## src/rtl/osiris_i_pkg.sv

```systemverilog
`default_nettype none
// ============================================================================
// Module      : osiris_i_pkg
// Description : Shared types and constants for the Osiris I pipeline.
//               Holds the fetch FSM state type, the canonical NOP encoding
//               and the default reset PC.
// Revision    : 1.0 - initial release
// ============================================================================
package osiris_i_pkg;

   // addi x0, x0, 0
   localparam logic [31:0] NOP_INSTR        = 32'h0000_0013;
   localparam logic [31:0] RESET_PC_DEFAULT = 32'h0000_0000;

   // Fetch FSM. Explicit 2-bit encoding keeps the state register width fixed.
   typedef enum logic [1:0] {
      S_REQ  = 2'd0,   // request pending at r_pc
      S_WAIT = 2'd1,   // granted, waiting for the response
      S_HOLD = 2'd2,   // instruction buffered and presented
      S_DROP = 2'd3    // granted request made stale by a redirect
   } fetch_state_t;

endpackage : osiris_i_pkg
`default_nettype wire

```

## src/rtl/if_fetch.sv

```systemverilog
`default_nettype none
// ============================================================================
// Module      : if_fetch
// Description : Instruction-fetch stage. Owns the program counter, issues a
//               single outstanding word request per fetch over a
//               req/gnt/rvalid handshake, and presents {pc, pc+4, instr,
//               valid} to the IF/ID register. Honours hazard stalls and EX
//               redirects, discarding responses made stale by a redirect.
// Ports       : clk, rst            - clock, synchronous active-high reset
//               i_stall_IF          - hold the presented instruction
//               i_pcsrc_EX          - one-cycle redirect strobe
//               i_pctarget_EX       - redirect target (word aligned)
//               o_imem_req/addr     - fetch request and address
//               i_imem_gnt          - request accepted this cycle
//               i_imem_rvalid/rdata - instruction response
//               o_pc_IF, o_pcplus4_IF, o_instr_IF, o_instr_valid_IF
//                                   - presented fetch packet
// Revision    : 1.0 - initial release
// ============================================================================
module if_fetch
   import osiris_i_pkg::*;
#(
   parameter int                    DATA_WIDTH = 32,
   parameter logic [DATA_WIDTH-1:0] RESET_PC   = DATA_WIDTH'(RESET_PC_DEFAULT)
) (
   input  logic                  clk,
   input  logic                  rst,
   input  logic                  i_stall_IF,
   input  logic                  i_pcsrc_EX,
   input  logic [DATA_WIDTH-1:0] i_pctarget_EX,
   output logic                  o_imem_req,
   output logic [DATA_WIDTH-1:0] o_imem_addr,
   input  logic                  i_imem_gnt,
   input  logic                  i_imem_rvalid,
   input  logic [DATA_WIDTH-1:0] i_imem_rdata,
   output logic [DATA_WIDTH-1:0] o_pc_IF,
   output logic [DATA_WIDTH-1:0] o_pcplus4_IF,
   output logic [DATA_WIDTH-1:0] o_instr_IF,
   output logic                  o_instr_valid_IF
);

   localparam logic [DATA_WIDTH-1:0] c_four       = DATA_WIDTH'(4);
   localparam logic [DATA_WIDTH-1:0] c_align_mask = ~DATA_WIDTH'(3);
   localparam logic [DATA_WIDTH-1:0] c_nop        = DATA_WIDTH'(NOP_INSTR);

   fetch_state_t          r_state;
   logic [DATA_WIDTH-1:0] r_pc;
   logic [DATA_WIDTH-1:0] r_instr;

   logic [DATA_WIDTH-1:0] w_pc_plus4;
   logic [DATA_WIDTH-1:0] w_target;
   logic                  w_advance;

   // Addition wraps naturally modulo 2^DATA_WIDTH.
   assign w_pc_plus4 = r_pc + c_four;
   // Low bits forced to zero so r_pc stays word aligned even on a bad target.
   assign w_target   = i_pctarget_EX & c_align_mask;
   // In S_HOLD, the held instruction retires into IF/ID and the next fetch
   // is launched in the same cycle.
   assign w_advance  = (r_state == S_HOLD) && !i_pcsrc_EX && !i_stall_IF;

   // ------------------------------------------------------------------------
   // Request side
   // ------------------------------------------------------------------------
   always_comb begin
      o_imem_req  = 1'b0;
      o_imem_addr = r_pc;
      if (r_state == S_REQ) begin
         o_imem_req = 1'b1;
      end else if (w_advance) begin
         o_imem_req  = 1'b1;
         o_imem_addr = w_pc_plus4;
      end
      // Memory shares rst; never hand it a request while it is resetting.
      if (rst) begin
         o_imem_req = 1'b0;
      end
   end

   // ------------------------------------------------------------------------
   // Presented packet: registered state only, no path from i_imem_rdata.
   // ------------------------------------------------------------------------
   always_comb begin
      o_instr_valid_IF = (r_state == S_HOLD);
      o_pc_IF          = r_pc;
      o_pcplus4_IF     = w_pc_plus4;
      o_instr_IF       = o_instr_valid_IF ? r_instr : c_nop;
   end

   // ------------------------------------------------------------------------
   // FSM, PC and instruction buffer
   // ------------------------------------------------------------------------
   always_ff @(posedge clk) begin
      if (rst) begin
         r_state <= S_REQ;
         r_pc    <= RESET_PC;
         r_instr <= c_nop;
      end else begin
         unique case (r_state)
            S_REQ: begin
               if (i_pcsrc_EX) begin
                  r_pc <= w_target;
                  // A granted request for the old PC must have its data dropped.
                  r_state <= i_imem_gnt ? S_DROP : S_REQ;
               end else if (i_imem_gnt) begin
                  r_state <= S_WAIT;
               end
            end
            S_WAIT: begin
               if (i_pcsrc_EX) begin
                  r_pc    <= w_target;
                  r_state <= i_imem_rvalid ? S_REQ : S_DROP;
               end else if (i_imem_rvalid) begin
                  r_instr <= i_imem_rdata;
                  r_state <= S_HOLD;
               end
            end
            S_HOLD: begin
               if (i_pcsrc_EX) begin
                  r_pc    <= w_target;
                  r_state <= S_REQ;
               end else if (!i_stall_IF) begin
                  r_pc    <= w_pc_plus4;
                  r_state <= i_imem_gnt ? S_WAIT : S_REQ;
               end
            end
            S_DROP: begin
               if (i_pcsrc_EX) begin
                  r_pc    <= w_target;
                  r_state <= i_imem_rvalid ? S_REQ : S_DROP;
               end else if (i_imem_rvalid) begin
                  r_state <= S_REQ;
               end
            end
            default: r_state <= S_REQ;
         endcase
      end
   end

endmodule : if_fetch
`default_nettype wire

```

## config.mk

```make
export PLATFORM = asap7
export DESIGN_NAME = if_fetch
export DESIGN_NICKNAME = d
export VERILOG_FILES = /design/src/rtl/osiris_i_pkg.sv /design/src/rtl/if_fetch.sv
export SDC_FILE = /design/constraint.sdc
export NUM_CORES = 1
export LEC_CHECK = 0
export CAP_MARGIN = 20
export CORE_ASPECT_RATIO = 1.2
export CORE_MARGIN = 1.5
export CORE_UTILIZATION = 40
export CORNER = TC
export DETAILED_ROUTE_END_ITERATION = 12
export DONT_BUFFER_PORTS = 1
export MAX_ROUTING_LAYER = M5
export PLACE_DENSITY = 0.62
export SLEW_MARGIN = 25
export SYNTH_ARGS = -nofsm -noshare
export SYNTH_HDL_FRONTEND = slang
export SYNTH_SLANG_ARGS = --single-unit
```

## constraint.sdc

```tcl
# times in ps, capacitances in fF
create_clock -name clk -period 735 [get_ports clk]
set_input_delay 36.75 -clock clk [delete_from_list [all_inputs] [get_ports clk]]
set_output_delay 36.75 -clock clk [all_outputs]
set_load 2 [all_outputs]
```

==> flow_metrics.py, run 1 <==
metrics = {
    "sta": {
        "fin_tns_setup_ps": 0,
        "hold_violations": 0,
        "maxSlewViolCount": 0,
        "period_needed_ps": 518,
        "relSlewSlack_pct": 33.4,
        "max_freq_mhz": 1930,
        "finalCritPeriodShare_pct": 70.4,
        "finClkSkew_ps": 4.54,
        "grt_setup_unrepaired": "false",
        "setup_viol": 0,
        "worst_slew_pin_slew_ps": 213,
    },
    "placement": {
        "globalplace.congestion": 0.592,
        "dp_hpwl_um": 1190,
        "io_buffers": 0,
    },
    "cts": {
        "htreeDepth": 3,
        "cts.path.max_buffers": 2,
        "cts_tree": "built",
        "clock-root-buffer": "BUFx4",
        "clkTransAtPathRegs_ps": 23,
        "cts_made_buffers": 9,
        "clk_latency_ps": 62,
        "clock-sinks": 64,
    },
    "worst_setup_path": {
        "worstSetupEndpointType": "primary output",
        "r2r-start": "o_pc_IF[2]",
        "critical_path_required_ps": 698,
        "crit_path_start_kind": "flop",
        "crit_arrival_ps": 481,
        "critPathMaxFanout": 13,
        "reg2regPathDepth": 5,
        "crit_type": "reg -> out",
        "rrSetupSlack_ps": 309,
        "reg2reg_to": "o_pc_IF[24]",
    },
    "global_routing": {
        "grt_pass1_wl_um": 2380,
        "track_usage_pct": 10.7,
        "grt_max_degree": 65,
        "grt_pass1_vias": 4363,
        "grt-ovfl-total": 0,
    },
    "route": {
        "ant_nets": 0,
        "first_pass_iters": 4,
        "drtIter0Drc": 115,
        "num_vias": 4660,
        "wl_per_cell_um": 2.57,
        "avgViaCountPerCell": 7.32,
        "drcViolationCount": 0,
        "wl_um": 1640,
    },
    "logic_synthesis": {
        "ys_ff_latch": 64,
        "synthDistinctLibCells": 31,
        "yosysWarnings": 1,
        "ys.flop_type": "DFFHQNx1",
        "ys_seq_area_share_pct": 31.4,
        "synth-async-reset-ratio_pct": 0,
        "syn_area_per_cell_sq_um": 0.120,
        "synth_top_area_share_pct": 31.4,
        "yosys-top-cells-count": "64 x DFFHQNx1, 61 x NOR2x1, 58 x INVx1, 42 x BUFx2, 42 x OA211x2",
        "synth.most_common_cell": "DFFHQNx1",
        "synth_top_area_cell": "DFFHQNx1",
        "syn_area_sq_um": 59.4,
        "netlist_instances": 494,
        "synth.area.top_cells": "DFFHQNx1 31%, NOR2x1 9.0%, OA211x2 8.2%",
    },
    "hold_path": {
        "holdPathStages": 2,
        "hold_end": "r_instr[24]",
        "hold_start": "i_imem_rdata[24]",
        "hold_class": "in -> reg",
    },
    "finish": {
        "fin_nets": 604,
        "multi_input_area_sq_um": 34.7,
        "drive_gt1_share_pct": 35.6,
        "register_area_sq_um": 18.7,
        "area_delta_synth_final_pct": 10.6,
        "num_antenna_cells": 0,
        "finish.utilization_pct": 44.9,
        "nFillCells": 745,
    },
    "power": {
        "irDropWorstVdd_mv": 1.48,
        "powerDensity_nw_per_um2": 3790,
        "p_leak_nw": 52.8,
    },
    "flow_run": {
        "drv_cap": 0,
    },
    "floorplanning": {
        "core_area_sq_um": 146,
        "chipWidth_um": 14.1,
        "die_area_sq_um": 231,
        "initial_core_util_pct": 40.6,
        "io_pins": 200,
        "fp.dieH_um": 16.4,
        "row_count": 49,
    },
    "outcome": {
        "status": "complete, no violations",
    },
}
-- worst max-delay path: stages (launching register included) --
cell      delay [ps]
DFFHQNx1          93
OR4x1             87
OR4x1             93
OR5x1             68
XNOR2x1           36
AO21x1            34
-- layout make-up --
type                       count  share of cell area (%)
clock buffer                  14                    2.22
clock inverter                 2                   0.222
inverter                      58                    3.86
multi-input combinational    326                    52.8
sequential                    64                    28.4
tap                           98                    4.35
tie                            6                   0.399
timing repair buffer          69                    7.74
-- through the flow --
step | power, mW | instance area (sq um) | setup slack, ps | std cells | hold WS (ps)
floorplan | 0.172 | 59.6 | 398 | 499 | 44.1
global route | 0.257 | 65.8 | 204 | 637 | 0.257
global placement | 0.174 | 59.4 | 294 | 556 | 37.4
detailed placement | 0.174 | 59.4 | 290 | 556 | 38.1
finish | 0.249 | 65.8 | 217 | 637 | 4.55
CTS | 0.251 | 65.7 | 220 | 636 | 0.832
-- kinds of logic after synthesis --
kind of cell	synth area share (%)
other	0.0736
AND/OR/NAND/NOR	25.1
buffers and inverters	10.1
XOR/XNOR	6.53
AO/OA/AOI/OAI	26.8
flip-flops	31.4
-- layer usage --
metal  wire length, um  GRT usage (%)
M2                 625           18.2
M3                 701           15.1
M4                 195           3.67
M5                 114           3.37
M6                   0              -
M7                   0              -
-- power breakdown --
group	internal, mW	switching (mW)
logic	0.0249	0.0318
clock network	0.0351	0.0369
registers	0.110	0.00971
-- placed cells by master, fill, tap and decap left out, types with 8 or more instances in the layout --
cell type  instances
NAND2x1           40
OR2x2              8
OA211x2           42
OR4x1             19
INVx1             58
NOR2x1            61
AND2x2            13
AO221x1            8
OR3x1             13
BUFx2             68
OA21x2            17
DFFHQNx1          64
BUFx4              9
AOI21x1           20
XNOR2x2           21
AO21x1            30
-- registers in the layout, indices dropped and copies added (netlist names) --
register / count
r_instr: 32
o_pc_IF: 30
r_state: 2
-- worst max path at each step --
stage	to	cells after the start	start
2_1_floorplan	o_imem_addr[24]	6	o_pc_IF[2]
3_3_place_gp	o_imem_addr[24]	5	o_pc_IF[2]
3_5_place_dp	o_imem_addr[24]	5	o_pc_IF[2]
4_1_cts	o_imem_addr[24]	5	o_pc_IF[2]
5_1_grt	o_imem_addr[20]	5	o_pc_IF[2]
6_report	o_imem_addr[24]	5	o_pc_IF[2]
-- what timing repair did --
item                      in CTS  in global routing
hold buffers                  64                  1
hold endpoints to repair      53                  1
setup buffers                  0                  0
resized for setup              0                  0
No activity file was read; power rests on OpenSTA's default activity.
==> run 2, diff against run 1 <==
--- a/config.mk
+++ b/config.mk
@@ -13,7 +13,7 @@
 export DETAILED_ROUTE_END_ITERATION = 12
 export DONT_BUFFER_PORTS = 1
 export MAX_ROUTING_LAYER = M5
-export PLACE_DENSITY = 0.62
+export PLACE_DENSITY = 0.64
 export SLEW_MARGIN = 25
 export SYNTH_ARGS = -nofsm -noshare
 export SYNTH_HDL_FRONTEND = slang
==> constraint.sdc (replaced) <==
# times in ps, capacitances in fF
create_clock -name clk -period 440 [get_ports clk]
set_input_delay 22 -clock clk [delete_from_list [all_inputs] [get_ports clk]]
set_output_delay 22 -clock clk [all_outputs]
set_load 2 [all_outputs]
==> flow_metrics.py, run 2 (synthesis gave the netlist of run 1 again) <==
metrics = {
    "outcome": {
        "status": "complete, no violations",
    },
    "global_routing": {
        "top_usage_layer": "M2",
        "grt-ovfl-total": 0,
        "grt_pass1_vias": 4757,
        "grt_max_degree": 33,
        "grt_pass1_wl_um": 2480,
        "use_m2_pct": 18.5,
        "grt.m3_usage_pct": 16.1,
        "track_usage_pct": 11.1,
        "gr-usage-m4_pct": 3.67,
    },
    "worst_setup_path": {
        "cp_slowest_stage_delay_ps": 78,
        "critPathMaxFanout": 10,
        "worstSetupEndpointType": "primary output",
        "reg2regPathDepth": 6,
        "crit_chain": "OR4x1 -> OR4x2 -> BUFx3 -> OR4x1 -> AOI21x1 -> AO21x1",
        "crit_path_start_kind": "flop",
        "cp_slowest_cell": "DFFHQNx1",
        "reg2reg_to": "o_pc_IF[24]",
        "crit_type": "reg -> out",
        "crit_arrival_ps": 400,
        "rrSetupSlack_ps": 84,
        "critical_path_required_ps": 418,
        "crit_top_cell": "OR4x1",
        "r2r-start": "o_pc_IF[3]",
    },
    "power": {
        "powerDensity_nw_per_um2": 6120,
        "irDropWorstVdd_mv": 3.89,
        "power_mw": 0.442,
        "p_leak_nw": 62.5,
    },
    "route": {
        "wl_per_cell_um": 2.37,
        "wl_m2_um": 603,
        "avgViaCountPerCell": 7.04,
        "wl_um": 1710,
        "drtIter0Drc": 184,
        "route.m3.wl_um": 764,
        "m4_wirelength_um": 224,
        "drcViolationCount": 0,
        "first_pass_iters": 4,
        "num_vias": 5063,
        "ant_nets": 0,
    },
    "hold_path": {
        "holdPathStages": 4,
        "hold_class": "in -> reg",
        "hold_start": "i_imem_rvalid",
        "hold_end": "r_state[0]",
    },
    "cts": {
        "clock-sinks": 64,
        "cts.path.max_buffers": 2,
        "cts_setup_buffers": 0,
        "clock-root-buffer": "BUFx4",
        "htreeDepth": 3,
        "cts_made_buffers": 9,
        "clk_latency_ps": 63,
        "clkTransAtPathRegs_ps": 22,
        "cts_tree": "built",
    },
    "finish": {
        "instances_no_fill": 719,
        "num_antenna_cells": 0,
        "final_cell_mix": "137 x BUFx2, 64 x DFFHQNx1, 61 x NOR2x1",
        "layout_commonest_cell": "BUFx2",
        "area_delta_synth_final_pct": 21.6,
        "design_area_sq_um": 72.3,
        "largest_reg_flops": 32,
        "largest-register": "r_instr",
        "drive_gt1_share_pct": 44.3,
        "fin_nets": 686,
        "nFillCells": 727,
    },
    "floorplanning": {
        "io_pins": 200,
        "initial_core_util_pct": 40.6,
        "row_count": 49,
        "core_area_sq_um": 146,
        "fp.dieH_um": 16.4,
        "chipWidth_um": 14.1,
        "die_area_sq_um": 231,
    },
    "sta": {
        "grt_setup_unrepaired": "false",
        "maxSlewViolCount": 0,
        "setup_viol": 0,
        "finalCritPeriodShare_pct": 95.9,
        "fin_ws_ps": 18.0,
        "fin_tns_setup_ps": 0,
        "finClkSkew_ps": 3.97,
        "hold_violations": 0,
        "worst_slew_pin_slew_ps": 161,
        "period_needed_ps": 422,
        "max_freq_mhz": 2370,
        "relSlewSlack_pct": 49.7,
    },
    "placement": {
        "dp_slack_ps": 74.7,
        "globalplace.congestion": 0.599,
        "dp_cells": 566,
        "placed_area_sq_um": 60.5,
        "dp_hpwl_um": 1220,
        "io_buffers": 0,
    },
    "flow_run": {
        "drv_cap": 0,
    },
}
run 2: report_power, final:
part	internal (mW)	total, mW	switching (mW)
Sequential	0.184	0.199	0.0146
Combinational	0.0513	0.111	0.0592
Clock	0.0670	0.133	0.0656
Total	0.303	0.442	0.139
run 2: per-layer routing:
layer	up-vias	part of all wire, %
M6	0	0
M5	0	6.6
M2	2621	35
M1	1906	-
M4	108	13
M7	-	0
M3	428	45
run 2: final cells by class:
cell class	count	area [sq um]	area share [%]
multi-input cells	326	34.8	48.1
flip-flops and latches	64	18.7	25.8
repair buffers	151	11.4	15.8
well taps	98	2.86	3.95
inverters	58	2.54	3.51
clock buffers	13	1.56	2.16
tie cells	6	0.262	0.363
clock inverters	3	0.248	0.343
run 2: stage by stage:
stage	util, %	hold slack (ps)
4_1_cts	48.4	-21.1
3_3_place_gp	41.3	23.7
6_report	49.3	5.59
2_1_floorplan	-	29.3
5_1_grt	49.3	1.12
3_5_place_dp	41.3	22.4
run 2: worst max path at each step:
stage	startpoint	endpoint	slack (ps)	cells after the start
floorplan	o_pc_IF[2]	o_imem_addr[24]	118	6
global placement	o_pc_IF[3]	o_pc_IF[26]	78	6
detailed placement	o_pc_IF[3]	o_pc_IF[26]	75	6
CTS	o_pc_IF[3]	o_imem_addr[26]	5	6
global route	o_pc_IF[3]	o_imem_addr[26]	7	6
finish	o_pc_IF[3]	o_imem_addr[26]	18	6
run 2: repair_timing:
action / 4_1_cts / 5_1_grt
gates resized for setup: 0 / 1
endpoints found under the hold margin: 64 / 15
hold buffers: 118 / 19
endpoints found under the setup margin: 0 / 3
run 2: critical path, delay by kind of cell, from the launching register on:
family	cells	cell delay [ps]
buf+inv	1	34
simple gates	3	163
flops	1	78
compound gates	2	59
==> run 3, diff against run 2 <==
--- a/config.mk
+++ b/config.mk
@@ -6,14 +6,16 @@
 export NUM_CORES = 1
 export LEC_CHECK = 0
 export CAP_MARGIN = 20
+export CELL_PAD_IN_SITES_DETAIL_PLACEMENT = 0
+export CELL_PAD_IN_SITES_GLOBAL_PLACEMENT = 2
 export CORE_ASPECT_RATIO = 1.2
 export CORE_MARGIN = 1.5
-export CORE_UTILIZATION = 40
+export CORE_UTILIZATION = 34
 export CORNER = TC
 export DETAILED_ROUTE_END_ITERATION = 12
 export DONT_BUFFER_PORTS = 1
 export MAX_ROUTING_LAYER = M5
-export PLACE_DENSITY = 0.64
+export PLACE_DENSITY = 0.84
 export SLEW_MARGIN = 25
 export SYNTH_ARGS = -nofsm -noshare
 export SYNTH_HDL_FRONTEND = slang
==> flow_metrics.py, run 3 (synthesis gave the netlist of run 1 again) <==
metrics = {
    "outcome": {
        "status": "complete, no violations",
    },
    "route": {
        "first_pass_iters": 3,
        "drcViolationCount": 0,
        "wl_um": 1780,
        "num_vias": 5059,
        "avgViaCountPerCell": 6.97,
        "wl_per_cell_um": 2.45,
        "ant_nets": 0,
        "drtIter0Drc": 86,
    },
    "cts": {
        "clkTransAtPathRegs_ps": 21,
        "cts_tree": "built",
        "cts_made_buffers": 9,
        "clock-root-buffer": "BUFx4",
        "clk_latency_ps": 63,
        "htreeDepth": 3,
        "cts.path.max_buffers": 2,
        "clock-sinks": 64,
    },
    "floorplanning": {
        "initial_core_util_pct": 34.5,
        "io_pins": 200,
        "fp.dieH_um": 17.5,
        "die_area_sq_um": 263,
        "chipWidth_um": 15.1,
        "row_count": 53,
        "core_area_sq_um": 172,
    },
    "sta": {
        "fin_tns_setup_ps": 0,
        "setup_viol": 0,
        "maxSlewViolCount": 0,
        "finalCritPeriodShare_pct": 95.7,
        "worst_slew_pin_slew_ps": 143,
        "finClkSkew_ps": 4.29,
        "relSlewSlack_pct": 55.2,
        "hold_violations": 0,
        "max_freq_mhz": 2370,
        "grt_setup_unrepaired": "false",
        "period_needed_ps": 421,
    },
    "flow_run": {
        "drv_cap": 0,
    },
    "global_routing": {
        "grt-ovfl-total": 0,
        "grt_pass1_wl_um": 2600,
        "grt_pass1_vias": 4848,
        "track_usage_pct": 10.2,
        "grt_max_degree": 65,
    },
    "finish": {
        "largest-register": "r_instr",
        "drive_gt1_share_pct": 44.2,
        "largest_reg_flops": 32,
        "final_cell_mix": "137 x BUFx2, 64 x DFFHQNx1, 61 x NOR2x1",
        "fin_nets": 685,
        "num_antenna_cells": 0,
        "layout_commonest_cell": "BUFx2",
        "area_delta_synth_final_pct": 21.7,
        "finish.utilization_pct": 42.0,
    },
    "power": {
        "irDropWorstVdd_mv": 1.19,
        "p_leak_nw": 62.0,
        "powerDensity_nw_per_um2": 6120,
    },
    "worst_setup_path": {
        "crit_type": "reg -> out",
        "rrSetupSlack_ps": 89,
        "worstSetupEndpointType": "primary output",
        "critical_path_required_ps": 418,
        "critPathMaxFanout": 9,
        "crit_arrival_ps": 399,
        "crit_path_start_kind": "flop",
    },
    "placement": {
        "io_buffers": 0,
        "globalplace.congestion": 0.622,
        "dp_hpwl_um": 1280,
    },
    "hold_path": {
        "hold_class": "in -> reg",
    },
}
==> run 3: cell types whose count changed in the layout (fill, tap and decap cells not counted), sizes merged <==
| cell | change |
|---|---|
| BUF | +1 |
| INV | -2 |
==> run 3: final timing paths <==
path                    from         endpoint  cells after the start
max               o_pc_IF[3]  o_imem_addr[26]                      6
min          i_imem_rdata[0]       r_instr[0]                      3
min reg2reg       r_instr[4]       r_instr[4]                      2
max reg2reg       o_pc_IF[3]      o_pc_IF[26]                      6
==> run 3: timing repair <==
action / in CTS / in global routing
setup endpoints to repair: 0 / 3
gates resized for setup: 0 / 1
hold buffers: 120 / 15
setup buffers: 0 / 0
endpoints found under the hold margin: 64 / 14
==> run 3: stage by stage <==
| step | total power, mW | worst slack (ps) | hold WS, ps | cells | area (sq um) |
|---|---|---|---|---|---|
| final | 0.443 | 18.8 | 3.24 | 726 | 72.3 |
| after global routing | 0.456 | 4.77 | 0.120 | 726 | 72.3 |
| after floorplan | 0.287 | 118 | 29.3 | 499 | 59.6 |
| after global placement | 0.292 | 79.6 | 24.2 | 575 | 60.7 |
| after detailed placement | 0.293 | 77.4 | 24.6 | 575 | 60.7 |
| after CTS | 0.443 | 5.98 | -24.5 | 711 | 71.2 |
==> run 3: final cells by class <==
type	count	area, sq um
Tie cell	6	0.262
Fill cell	860	100
Sequential cell	64	18.7
Multi-Input combinational cell	326	34.8
Tap cell	106	3.09
Timing Repair Buffer	150	11.2
Inverter	58	2.54
Clock buffer	15	1.71
Clock inverter	1	0.0729
==> run 3: power by group <==
part	switching, mW	internal (mW)
clock network	0.0636	0.0691
registers	0.0140	0.185
logic	0.0599	0.0513
==> run 3: critical path: stages, from the launching register on <==
cell	delay, ps
DFFHQNx1	77
OR4x1	57
OR4x2	64
BUFx3	34
OR4x1	40
AOI21x1	27
AO21x1	32
==> run 3: metal layers <==
layer  global-route usage (%)  vias to the layer above  wire [um]
M7                          -                        -          0
M4                       3.79                      114        189
M1                          -                     1904          -
M6                          -                        0          0
M5                       3.36                        0        118
M3                       16.0                      400        838
M2                       15.2                     2641        631
